### config.mk
export PLATFORM = ihp-sg13g2
export DESIGN_NAME = click_seq
export DESIGN_NICKNAME = d
export VERILOG_FILES = /design/src/rtl/click_seq.sv
export SDC_FILE = /design/constraint.sdc
export NUM_CORES = 1
export LEC_CHECK = 0
export ABC_AREA = 1
export BUFFER_PORTS_ARGS = -buffer_cell sg13g2_buf_2
export CAP_MARGIN = 20
export CORE_AREA = 24 24 132 135
export CTS_BUF_LIST = sg13g2_buf_2 sg13g2_buf_4 sg13g2_buf_8
export CTS_CLUSTER_DIAMETER = 150
export DETAILED_ROUTE_END_ITERATION = 16
export DIE_AREA = 0 0 156 159
export PLACE_DENSITY = 0.7
export SYNTH_ARGS = -nofsm -noshare
export SYNTH_HDL_FRONTEND = slang
export SYNTH_SLANG_ARGS = --single-unit
export TNS_END_PERCENT = 100
### constraint.sdc
create_clock -name clk -period 4.1 [get_ports clk]
set_clock_uncertainty 0.2 [all_clocks]
set_input_delay 0.82 -clock clk [delete_from_list [all_inputs] [get_ports clk]]
set_output_delay 0.82 -clock clk [all_outputs]
set_load 0.02 [all_outputs]
### src/rtl/click_seq.sv
// Push-button click classifier: synchronizes and debounces a raw button, then
// sorts presses into single, double and long clicks with one-cycle pulses.
module click_seq #(
  parameter int DB_N   = 250000,
  parameter int LONG_N = 125000000,
  parameter int GAP_N  = 37500000
) (
  input  logic clk,
  input  logic rst,
  input  logic button,
  output logic single,
  output logic double,
  output logic long,
  output logic led,
  output logic busy
);

  localparam int TMAX = (LONG_N > GAP_N) ? LONG_N : GAP_N;
  localparam int TW   = $clog2(TMAX + 1);
  localparam int DW   = $clog2(DB_N + 1);

  localparam logic [TW-1:0] T_LONG  = TW'(LONG_N - 1);
  localparam logic [TW-1:0] T_GAP   = TW'(GAP_N - 1);
  localparam logic [DW-1:0] DB_LAST = DW'(DB_N - 1);

  typedef enum logic [2:0] {IDLE, DOWN1, UP_WAIT, DOWN2, LONG_HELD} state_t;

  state_t          state;
  logic            s1, s2, db;
  logic [DW-1:0]   dbcnt;
  logic [TW-1:0]   timer;
  logic            flip, rise, fall;

  always_ff @(posedge clk or negedge rst) begin
    if (!rst) begin
      s1 <= 1'b0;
      s2 <= 1'b0;
    end else begin
      s1 <= button;
      s2 <= s1;
    end
  end

  // flip fires on the DB_N-th consecutive disagreeing edge; the FSM sees the
  // edge strobe on the same clock that db itself changes
  assign flip = (s2 != db) && (dbcnt == DB_LAST);
  assign rise = flip & s2;
  assign fall = flip & ~s2;

  always_ff @(posedge clk or negedge rst) begin
    if (!rst) begin
      db    <= 1'b0;
      dbcnt <= '0;
    end else if (s2 == db) begin
      dbcnt <= '0;
    end else if (flip) begin
      db    <= s2;
      dbcnt <= '0;
    end else if (dbcnt != '1) begin
      dbcnt <= dbcnt + 1'b1;
    end
  end

  always_ff @(posedge clk or negedge rst) begin
    if (!rst) begin
      state  <= IDLE;
      timer  <= '0;
      single <= 1'b0;
      double <= 1'b0;
      long   <= 1'b0;
      led    <= 1'b0;
    end else begin
      single <= 1'b0;
      double <= 1'b0;
      long   <= 1'b0;
      if (timer != '1) timer <= timer + 1'b1;
      // db edges are tested first so they win over a coincident timer expiry
      case (state)
        IDLE: if (rise) begin
          state <= DOWN1;
          timer <= '0;
        end
        DOWN1: if (fall) begin
          state <= UP_WAIT;
          timer <= '0;
        end else if (db && timer == T_LONG) begin
          state <= LONG_HELD;
          long  <= 1'b1;
          led   <= 1'b0;
        end
        UP_WAIT: if (rise) begin
          state <= DOWN2;
          timer <= '0;
        end else if (!db && timer == T_GAP) begin
          state  <= IDLE;
          single <= 1'b1;
          led    <= ~led;
        end
        DOWN2: if (fall) begin
          state  <= IDLE;
          double <= 1'b1;
        end else if (db && timer == T_LONG) begin
          state <= LONG_HELD;
          long  <= 1'b1;
          led   <= 1'b0;
        end
        LONG_HELD: if (fall) state <= IDLE;
        default: state <= IDLE;
      endcase
    end
  end

  assign busy = (state != IDLE);

endmodule
Word level (Yosys, flattened, before mapping). Cells that the tools add are included.

$add $sub $neg: 2. Reduce and logical (&&, ||, !) cells: 13. Bitwise logic cells: 5. Equality and inequality tests: 18. Muxes and demuxes: 28.

Operator list (count): two-way mux 27 bit (3); two-way mux 18 bit (3); one-hot mux 27 bit (2 select lines) (1); adder 27 x 1 -> 27 bit (second input constant) (1); equality test 27 x 26 -> 1 bit (second input constant) (1); equality test 27 bit (second input constant) (1); inequality test 27 bit (second input constant) (1); two-way mux 3 bit (7); adder 18 x 1 -> 18 bit (second input constant) (1); equality test 18 bit (second input constant) (1); inequality test 18 bit (second input constant) (1); one-hot mux 3 bit (5 select lines) (1); two-way mux 1 bit (12); inequality test 2 bit (second input constant) (5); equality test 3 x 2 -> 1 bit (second input constant) (2); nonzero test 3 bit (2); AND reduction 5 bit (1); OR reduction 2 bit (2); equality test 3 x 1 -> 1 bit (second input constant) (1); equality test 3 bit (second input constant) (1); logical AND 1 bit (3); logical NOT 3 bit (1); inequality test 3 bit (second input constant) (1); NOT 1 bit (3); other kinds (9) (10).

Output and inout port bits: 5. Word-level logic and storage cells: 76. Input port bits: 3. Register bits after elaboration: 55.

Depth between registers and ports, before layout. Gate-level depths: netlist of run 1.

Depth in word-level cells: 5. Depth in mapped cells: 19. Depth with buffers taken out: 19.

Worst setup path after synthesis of run 1. OpenSTA, ideal clock, no wires.

Path type: register to register. From: register timer[0]. To: register timer[22]. Clock period less this slack: 2100 ps. Library setup time: 127 ps. Path buffers: 1. Path slack: 2000 ps. Data arrival time: 1773 ps. Required time: 3773 ps. Stages on the path, launching flop included: 12. Path through: dfrbpq_1 > nand2_2 > nor3_2 > nand4_1 > nor3_2 > nand4_1 > nor3_2 > nand4_1 > nor3_2 > nand2_2 > buf_8 > a21oi_2.

Cells in the longest elaborated chain, start to end: 4. Elaborated cells on any way between the ends: 6. Classes of those cells: 1 x add/sub; 1 x eq/ne; 4 x mux.

RTL lines: start, declared (RTL line 31) `logic [TW-1:0] timer;`; start signal, assigned (RTL line 76) `if (timer != '1) timer <= timer + 1'b1;`; adder 27 x 1 -> 27 bit or inequality test 27 bit (tied branches) (RTL line 76); two-way mux 27 bit * (RTL line 76); two-way mux 27 bit, on equally long branches (RTL line 83, 79, 91); one-hot mux 27 bit (2 select lines) * (RTL line 78) `case (state)`.

Every way passes the cells marked *; elsewhere a longest branch is shown, timed or not. A chain may end at the register's enable or synchronous reset.

Worst setup path in the final report of run 1.
From: register timer[0]. To: register timer[12].

Same word-level chain as after synthesis.

==> results of run 1 <==
-- worst paths after layout --
path	from	endpoint	slack (ns)	cells past startpoint
max	timer[0]$_DFF_PN0_	timer[12]$_DFF_PN0_	1.14	13
min	s1$_DFF_PN0_	s2$_DFF_PN0_	0.02	0
max reg2reg	timer[0]$_DFF_PN0_	timer[12]$_DFF_PN0_	1.14	13
min reg2reg	s1$_DFF_PN0_	s2$_DFF_PN0_	0.02	0
max in group asynchronous	rst	dbcnt[14]$_DFFE_PN0P_	2.40	4
min in group asynchronous	rst	timer[19]$_DFF_PN0_	0.58	1
-- cell usage after synthesis --
library cell and count:
inv_1 54, a21oi_1 12, dfrbpq_1 55, buf_1 2
inv_2 1, nand2_2 3, nand4_1 8, nor3_2 6
nor2b_2 1, nor3_1 8, nor4_1 7, nand3b_1 2
nor2_2 3, a22oi_1 2, and4_1 1, buf_4 1
buf_8 2, mux2_1 1, nand2b_1 7, xnor2_1 17
a21o_1 1, o21ai_1 27, a21oi_2 20, nor2_1 30
xor2_1 2, nand2_1 38, nand3_1 9
-- cells by family (layout without fill, tap and decap cells) --
logic type             count (synthesis)  in the layout  synth area share (%)
AND/OR/NAND/NOR                      123            123                  21.2
AO/OA/AOI/OAI                         62             62                  13.2
buffers and inverters                 60             89                  7.35
flip-flops                            55             55                  52.5
XOR/XNOR                              19             19                  5.37
multiplexers                           1              1                 0.353
-- report_power, final --
group          switching, mW  internal [mW]
Sequential           0.00152          0.721
Combinational        0.00995        0.00404
Clock                  0.108         0.0817
Total                  0.119          0.807
-- routing by layer --
layer	vias to the layer above	GRT usage, %	wire (um)
Metal3	29	7.21	3240
Metal2	907	9.96	3660
Metal4	0	0	91
Metal1	1143	-	-
Metal5	-	0	0
-- worst register-to-register path: stages, from the launching register on --
cell and delay, ns:
dfrbpq_1 0.23, nand2_2 0.09, nor3_2 0.13, nand4_1 0.22, nor3_2 0.20, nand4_1 0.26, nor3_2 0.21, nand4_1 0.30
nor3_2 0.16, nand2_2 0.08, buf_1 0.19, buf_1 0.23, buf_1 0.24, a21oi_2 0.09
-- registers in the layout, summed over array words and instances (netlist names) --
register and count:
state 3, led 1, timer 27, dbcnt 18, double 1, db 1
single 1, s2 1, s1 1, long 1
-- cell type report --
class | instances | area, um^2 | area share, %
sequential | 55 | 2690 | 50.1
clock buffer | 9 | 131 | 2.43
multi-input combinational | 205 | 2060 | 38.3
clock inverter | 1 | 5.44 | 0.101
inverter | 55 | 301 | 5.60
timing repair buffer | 24 | 187 | 3.47
==> flow_metrics.tcl, run 1 <==
set metrics [dict create \
    status "completed" \
    antenna_cells 0 \
    synth.avg_cell_area_um2 16.0 \
    arrival_ns 2.87 \
    place.gp.congestion 0.485 \
    max_freq_mhz 338 \
    crit_fanout 8 \
    nets 353 \
    clkSinkCount 55 \
    grt-ovfl-total 0 \
    placed_cell_area_um2 5250 \
    die_x_um 156 \
    hold_buffers 0 \
    maxCapViolations 0 \
    post_drt_via_cell_ratio 5.96 \
    via_count 2079 \
    ys_types 27 \
    cts_root_buffer "buf_4" \
    crit_buf_inv 3 \
    hold_violations 0 \
    antenna_found_initial 0 \
    final_cell_mix "inv_1, dfrbpq_1, nand2_1, nor2_1, o21ai_1" \
    whs_ns 0.0169 \
    yosysSeqAreaShare_pct 52.5 \
    core_area_um2 11400 \
    clock_latency_ns 0.24 \
    crit_top_cell "nor3_2" \
    hold_class "reg2reg" \
    finalSetupTns_ns 0 \
    synthTopCellsByArea "dfrbpq_1, inv_1, a21oi_2" \
    port-buffer-count 7 \
    start_util_pct 44.9 \
    ir_drop_uv 1720 \
    grt_pass1_wl_mm 12.4 \
    clkTransAtPathRegs_ns 0.05 \
    fanout_violations 0 \
    critical_path.top_delay_family "simple AND/OR/NAND/NOR gates" \
    post-synth-top-area-fraction_pct 52.5 \
    io_pins 8 \
    worstPathCellList "nand2_2 -> nor3_2 -> nand4_1 -> nor3_2 -> nand4_1 -> nor3_2 -> nand4_1 -> nor3_2 -> nand2_2 -> buf_1 -> buf_1 -> buf_1 -> a21oi_2" \
    n_fill_cell 666 \
    layoutNonFillerInstCount 349 \
    drtIter0Drc 67 \
    die_area_um2 24800 \
    cts-htree-levels 3 \
    critPathRequiredTime_ns 4.01 \
    synth_area_um2 5130 \
    slew_violations 0 \
    drtPass1Iterations 4 \
    clk_path_buf_depth 2 \
    leakage_nw 402 \
    yosys_register_bits 55 \
    worst_slack_ns 1.14 \
    hpwl_mm 5.41 \
    synthToLayoutAreaGrowth_pct 4.81 \
    drive_gt1_share_pct 14.3 \
    first_global_vias 2200 \
    syn_inst 320 \
    wl_mm 7.00 \
    tapCellCount 0 \
    pre_cts_slack_ns 1.20 \
    worstMarginPinSlew_ns 0.287 \
    fin_crit_ns 2.96 \
    ctsResizeCount 0 \
    yosysWarnings 1 \
    grt.total_usage_pct 4.23 \
    criticalPathCategory "reg2reg" \
    post-route-period-util_pct 72.2 \
    grt_max_degree 9 \
    synth_area_leader_cell "dfrbpq_1" \
    rsz0062_at_grt "no" \
    slowest_delay_ns 0.30 \
    numCtsBuffers 9 \
    worst_setup_path_start_kind "flip-flop" \
    cp_slowest_cell "nand4_1" \
    drc 0 \
    avgRoutedWirePerCell_um 20.1 \
    die_y_um 159 \
    power_density_nw_per_um2 172 \
    cts_tree "built" \
    num_rows 28 \
    antenna_left 0 \
    power_mw 0.927 \
    end_kind "flip-flop" \
    place_inst 339 \
    setup_viol 0 \
    postCtsSetupRepairBufs 0 \
    syn-num-nets 323 \
    final_cell_area_um2 5380 \
    maxSlewHeadroom_pct 88.5 \
    utilization_pct 47.1 \
]
No activity file was read; power rests on OpenSTA's default activity.
==> run 2: changes to the inputs <==
--- a/config.mk
+++ b/config.mk
@@ -13,7 +13,7 @@
 export CTS_CLUSTER_DIAMETER = 150
 export DETAILED_ROUTE_END_ITERATION = 16
 export DIE_AREA = 0 0 156 159
-export PLACE_DENSITY = 0.7
+export PLACE_DENSITY = 0.73
 export SYNTH_ARGS = -nofsm -noshare
 export SYNTH_HDL_FRONTEND = slang
 export SYNTH_SLANG_ARGS = --single-unit
==> constraint.sdc (replaced) <==
create_clock -name clk -period 2.4 [get_ports clk]
set_clock_uncertainty 0.2 [all_clocks]
set_input_delay 0.48 -clock clk [delete_from_list [all_inputs] [get_ports clk]]
set_output_delay 0.48 -clock clk [all_outputs]
set_load 0.02 [all_outputs]
==> run 2 against run 1 <==
Net effect:
- hold slack worse by 0.010 ns
- fmax is 32% higher
- die area stayed put
- power is 71% higher
- final area is 2.3% higher
- combinational power is 84% higher
- via count is 5.7% higher
- clock power is 68% higher
- critical path depth is 6 higher
- worst setup slack worse by 0.98 ns
- utilization is 1.1 points higher
- largest cell class unchanged
- highest routed layer unchanged
==> flow_metrics.tcl, run 2 (synthesis gave the netlist of run 1 again) <==
set metrics [dict create \
    placed_cell_area_um2 5300 \
    drive_gt1_share_pct 16.3 \
    hold_violations 0 \
    top_usage_layer "Metal2" \
    power_density_nw_per_um2 287 \
    worst_setup_path_start_kind "flip-flop" \
    clkTransAtPathRegs_ns 0.05 \
    die_x_um 156 \
    tapCellCount 0 \
    wl_mm 7.45 \
    grt.total_usage_pct 4.23 \
    antenna_cells 0 \
    hold_buffers 0 \
    grt_use_metal2_pct 9.84 \
    worst_slack_ns 0.162 \
    status "completed" \
    avgRoutedWirePerCell_um 20.6 \
    die_y_um 159 \
    synthToLayoutAreaGrowth_pct 7.17 \
    critPathRequiredTime_ns 2.30 \
    grt_pass1_wl_mm 12.4 \
    grt_max_degree 9 \
    clk_path_buf_depth 2 \
    end_kind "flip-flop" \
    crit_buf_inv 2 \
    critical_path.top_delay_family "simple AND/OR/NAND/NOR gates" \
    hold_class "reg2reg" \
    final_cell_mix "inv_1, dfrbpq_1, nand2_1, nor2_1" \
    cts-htree-levels 3 \
    die_area_um2 24800 \
    drtPass1Iterations 4 \
    cp_slowest_cell "dfrbpq_1" \
    numCtsBuffers 9 \
    place_inst 346 \
    use_metal3_pct 7.31 \
    place.gp.congestion 0.484 \
    biggestRegsByFlops "timer (27), dbcnt (18), state (3)" \
    fin_crit_ns 2.24 \
    grt-ovfl-total 0 \
    slew_violations 0 \
    layoutNonFillerInstCount 362 \
    core_area_um2 11400 \
    antenna_found_initial 0 \
    pre_cts_slack_ns 0.0184 \
    drtIter0Drc 141 \
    metal4_usage_pct 0 \
    clkSinkCount 55 \
    worstMarginPinSlew_ns 0.234 \
    top_register "timer" \
    clock_latency_ns 0.23 \
    slowest_delay_ns 0.22 \
    fanout_violations 0 \
    drc 0 \
    arrival_ns 2.14 \
    hpwl_mm 5.69 \
    cts_tree "built" \
    crit_fanout 7 \
    final_cell_area_um2 5500 \
    leakage_nw 395 \
    criticalPathCategory "reg2reg" \
    io_pins 8 \
    start_util_pct 44.9 \
    post-route-period-util_pct 93.2 \
    maxCapViolations 0 \
    post_drt_via_cell_ratio 6.07 \
    via_count 2198 \
    first_global_vias 2205 \
    cts_root_buffer "buf_4" \
    largest_reg_flops 27 \
    port-buffer-count 7 \
    maxSlewHeadroom_pct 90.7 \
    whs_ns 0.00652 \
    num_rows 28 \
    max_freq_mhz 447 \
    worstPathCellList "nand2_1 -> nor2b_2 -> nand2_2 -> nor2_2 -> nand2_2 -> nor2_2 -> nand2_2 -> nor2_1 -> nand2_1 -> nor2_2 -> nand2_2 -> nor2_2 -> nand2_2 -> nor2_2 -> nand2_1 -> nor3_2 -> inv_2 -> buf_2 -> a22oi_1" \
    setup_viol 0 \
    ir_drop_uv 1840 \
    nets 366 \
    antenna_left 0 \
]
-- run 2: changes by cell type in the layout (fill, tap and decap cells not counted), sizes merged --
cell / before / now
buf: 33 / 46
-- run 2: repair_timing --
item / 4_1_cts / 5_1_grt
setup buffers: 0 / 6
pin swaps: 0 / 2
setup endpoints to repair: 1 / 17
cloned: 0 / 0
gates resized for setup: 1 / 5
-- run 2: per-stage QoR --
step | power [mW] | util (%) | TNS [ns]
after floorplan | 1.26 | - | 0
after global placement | 1.28 | 46.4 | 0
final | 1.58 | 48.1 | 0
after global routing | 1.62 | 48.1 | -0.0437
after CTS | 1.59 | 47.6 | 0
after detailed placement | 1.28 | 46.4 | 0
-- run 2: final cells by class --
type / count / area (um^2)
fillers: 658 / 5930
flip-flops and latches: 55 / 2690
multi-input cells: 205 / 2080
inverters: 55 / 301
repair buffers: 37 / 287
clock buffers: 9 / 131
clock inverters: 1 / 5.44
-- run 2: power breakdown --
part	switching, mW	total [mW]	internal, mW
Combinational	0.0183	0.0257	0.00740
Clock	0.180	0.320	0.140
Sequential	0.00264	1.24	1.23
-- run 2: final timing paths --
check                           cells after the start                 start                    to  slack (ns)
worst min register to register                      0          s1$_DFF_PN0_          s2$_DFF_PN0_       0.007
max in group asynchronous                           3                   rst   timer[22]$_DFF_PN0_        1.19
min in group asynchronous                           1                   rst   timer[19]$_DFF_PN0_        0.27
worst max-delay path                               19  dbcnt[0]$_DFFE_PN0P_  dbcnt[5]$_DFFE_PN0P_        0.16
worst min-delay path                                0          s1$_DFF_PN0_          s2$_DFF_PN0_       0.007
worst max register to register                     19  dbcnt[0]$_DFFE_PN0P_  dbcnt[5]$_DFFE_PN0P_        0.16
-- run 2: layer usage --
metal / vias up / wire [um]
Metal2: 970 / 3870
Metal4: 0 / 271
Metal1: 1170 / -
Metal3: 58 / 3310
Metal5: - / 0
==> run 3: changes to the inputs <==
--- a/config.mk
+++ b/config.mk
@@ -13,7 +13,8 @@
 export CTS_CLUSTER_DIAMETER = 150
 export DETAILED_ROUTE_END_ITERATION = 16
 export DIE_AREA = 0 0 156 159
-export PLACE_DENSITY = 0.73
+export MAX_ROUTING_LAYER = Metal4
+export PLACE_DENSITY_LB_ADDON = 0.15
 export SYNTH_ARGS = -nofsm -noshare
 export SYNTH_HDL_FRONTEND = slang
 export SYNTH_SLANG_ARGS = --single-unit
==> run 3 against run 2 <==
Net effect:
- cell count is 1.7% lower
- flip-flop and latch count stayed put
- global-route usage increased by 1.7 points
- highest routed layer unchanged
- hold slack lost 0.0029 ns
- final area decreased by 0.66%
- count of clock-buffer cells in the layout did not move
- power grew 0.68%
- clock power grew 3%
- fmax rose by 2.7%
- critical path depth did not move
- routed wire length is 2.1% lower
- largest cell class unchanged
- utilization fell by 0.32 points
==> flow_metrics.tcl, run 3 (synthesis gave the netlist of run 1 again) <==
set metrics [dict create \
    status "completed" \
    grt-ovfl-total 0 \
    maxCapViolations 0 \
    regArea_um2 2690 \
    tapCellCount 0 \
    reg2reg_depth 19 \
    finalSetupTns_ns 0 \
    via_count 2092 \
    hold_violations 0 \
    worstPathCellList "nand2_1 -> nor2b_2 -> nand2_2 -> nor2_2 -> nand2_2 -> nor2_2 -> nand2_2 -> nor2_2 -> nand2_2 -> nor2_2 -> nand2_1 -> nor2_2 -> nand2_2 -> nor2_2 -> nand2_2 -> nor3_2 -> inv_2 -> buf_2 -> a22oi_1" \
    avgRoutedWirePerCell_um 20.5 \
    port-buffer-count 7 \
    placed_cell_area_um2 5290 \
    die_x_um 156 \
    post-route-period-util_pct 90.8 \
    wl_metal4_um 48 \
    synthToLayoutAreaGrowth_pct 6.47 \
    nets 360 \
    slowest_delay_ns 0.22 \
    place.gp.congestion 0.570 \
    drc 0 \
    drtPass1Iterations 4 \
    leakage_nw 392 \
    die_y_um 159 \
    setup_viol 0 \
    end_kind "flip-flop" \
    rsz0062_at_grt "no" \
    power_density_nw_per_um2 291 \
    antenna_found_initial 0 \
    max_freq_mhz 459 \
    fanout_violations 0 \
    drtIter0Drc 89 \
    n_fill_cell 690 \
    grt_pass1_wl_mm 12.6 \
    largest_reg_flops 27 \
    criticalPathCategory "reg2reg" \
    maxSlewHeadroom_pct 90.2 \
    slew_violations 0 \
    drive_gt1_share_pct 17.1 \
    worst_slack_ns 0.222 \
    critical_path.top_delay_family "simple AND/OR/NAND/NOR gates" \
    grt_max_degree 9 \
    crit_path_end "dbcnt[5]$_DFFE_PN0P_" \
    hold_class "reg2reg" \
    crit_buf_inv 2 \
    io_pins 8 \
    r2r_start "dbcnt[0]$_DFFE_PN0P_" \
    antenna_cells 0 \
    start_util_pct 44.9 \
    final_cell_area_um2 5470 \
    layoutNonFillerInstCount 356 \
    crit_fanout 7 \
    worstMarginPinSlew_ns 0.245 \
    fin_crit_ns 2.18 \
    post_drt_via_cell_ratio 5.88 \
    first_global_vias 2315 \
    cp_slowest_cell "dfrbpq_1" \
    clock_latency_ns 0.24 \
    clk_path_buf_depth 2 \
    wl_mm 7.29 \
    cts-htree-levels 3 \
    arrival_ns 2.09 \
    clkSinkCount 55 \
    grt.total_usage_pct 5.95 \
    numCtsBuffers 9 \
    hpwl_mm 5.47 \
    cts_root_buffer "buf_4" \
    r2r_slack_ns 0.22 \
    place_inst 344 \
    wl_metal2_mm 3.83 \
    regToRegEndpoint "dbcnt[5]$_DFFE_PN0P_" \
    crit_start "dbcnt[0]$_DFFE_PN0P_" \
    clkTransAtPathRegs_ns 0.05 \
    top_register "timer" \
    wl_metal3_mm 3.41 \
    multi_input_area_um2 2090 \
    ir_drop_uv 3390 \
    final_cell_mix "inv_1, dfrbpq_1, nand2_1, nor2_1, o21ai_1" \
    pre_cts_slack_ns 0.0417 \
    num_rows 28 \
    core_area_um2 11400 \
    worst_setup_path_start_kind "flip-flop" \
    biggestRegsByFlops "timer (27), dbcnt (18), state (3)" \
    die_area_um2 24800 \
    critPathRequiredTime_ns 2.31 \
    cts_tree "built" \
    antenna_left 0 \
    cp_num_cells 19 \
]
==> run 3: cell types whose count changed in the layout (fill, tap and decap cells not counted), sizes merged <==
cell,change
buf,-6
==> run 3: cell type report <==
class | count | area share, %
inverters | 55 | 5.51
flip-flops and latches | 55 | 49.3
clock inverters | 1 | 0.0996
repair buffers | 31 | 4.45
multi-input cells | 205 | 38.3
clock buffers | 9 | 2.39
==> run 3: worst min path at each step <==
stage / from / to / cells after the start
2_1_floorplan: s1$_DFF_PN0_ / s2$_DFF_PN0_ / 0
3_3_place_gp: s1$_DFF_PN0_ / s2$_DFF_PN0_ / 0
3_5_place_dp: s1$_DFF_PN0_ / s2$_DFF_PN0_ / 0
4_1_cts: s1$_DFF_PN0_ / s2$_DFF_PN0_ / 0
5_1_grt: s1$_DFF_PN0_ / s2$_DFF_PN0_ / 0
6_report: s1$_DFF_PN0_ / s2$_DFF_PN0_ / 0
==> run 3: routing by layer <==
metal	share of wire, %	vias to the layer above	global-route usage (%)
Metal5	0	-	-
Metal4	0.66	0	0
Metal3	47	18	7.42
Metal2	53	920	10.1
Metal1	-	1154	-
==> run 3: repair_timing <==
action,4_1_cts,5_1_grt
hold buffers,0,0
setup buffers,0,2
endpoints found under the hold margin,0,0
setup endpoints to repair,0,20
resized for setup,0,8
==> run 3: metrics by stage <==
stage / power [mW] / hold WS, ns / util [%]
2_1_floorplan: 1.26 / -0.0164 / -
3_3_place_gp: 1.28 / -0.0101 / 46.3
3_5_place_dp: 1.28 / -0.0108 / 46.3
4_1_cts: 1.61 / 0.00178 / 47.4
5_1_grt: 1.64 / 0.00650 / 47.8
6_report: 1.59 / 0.00363 / 47.8
==> run 3: power by group <==
group | internal (mW) | switching, mW
registers | 1.23 | 0.00250
logic | 0.00715 | 0.0184
clock network | 0.140 | 0.191
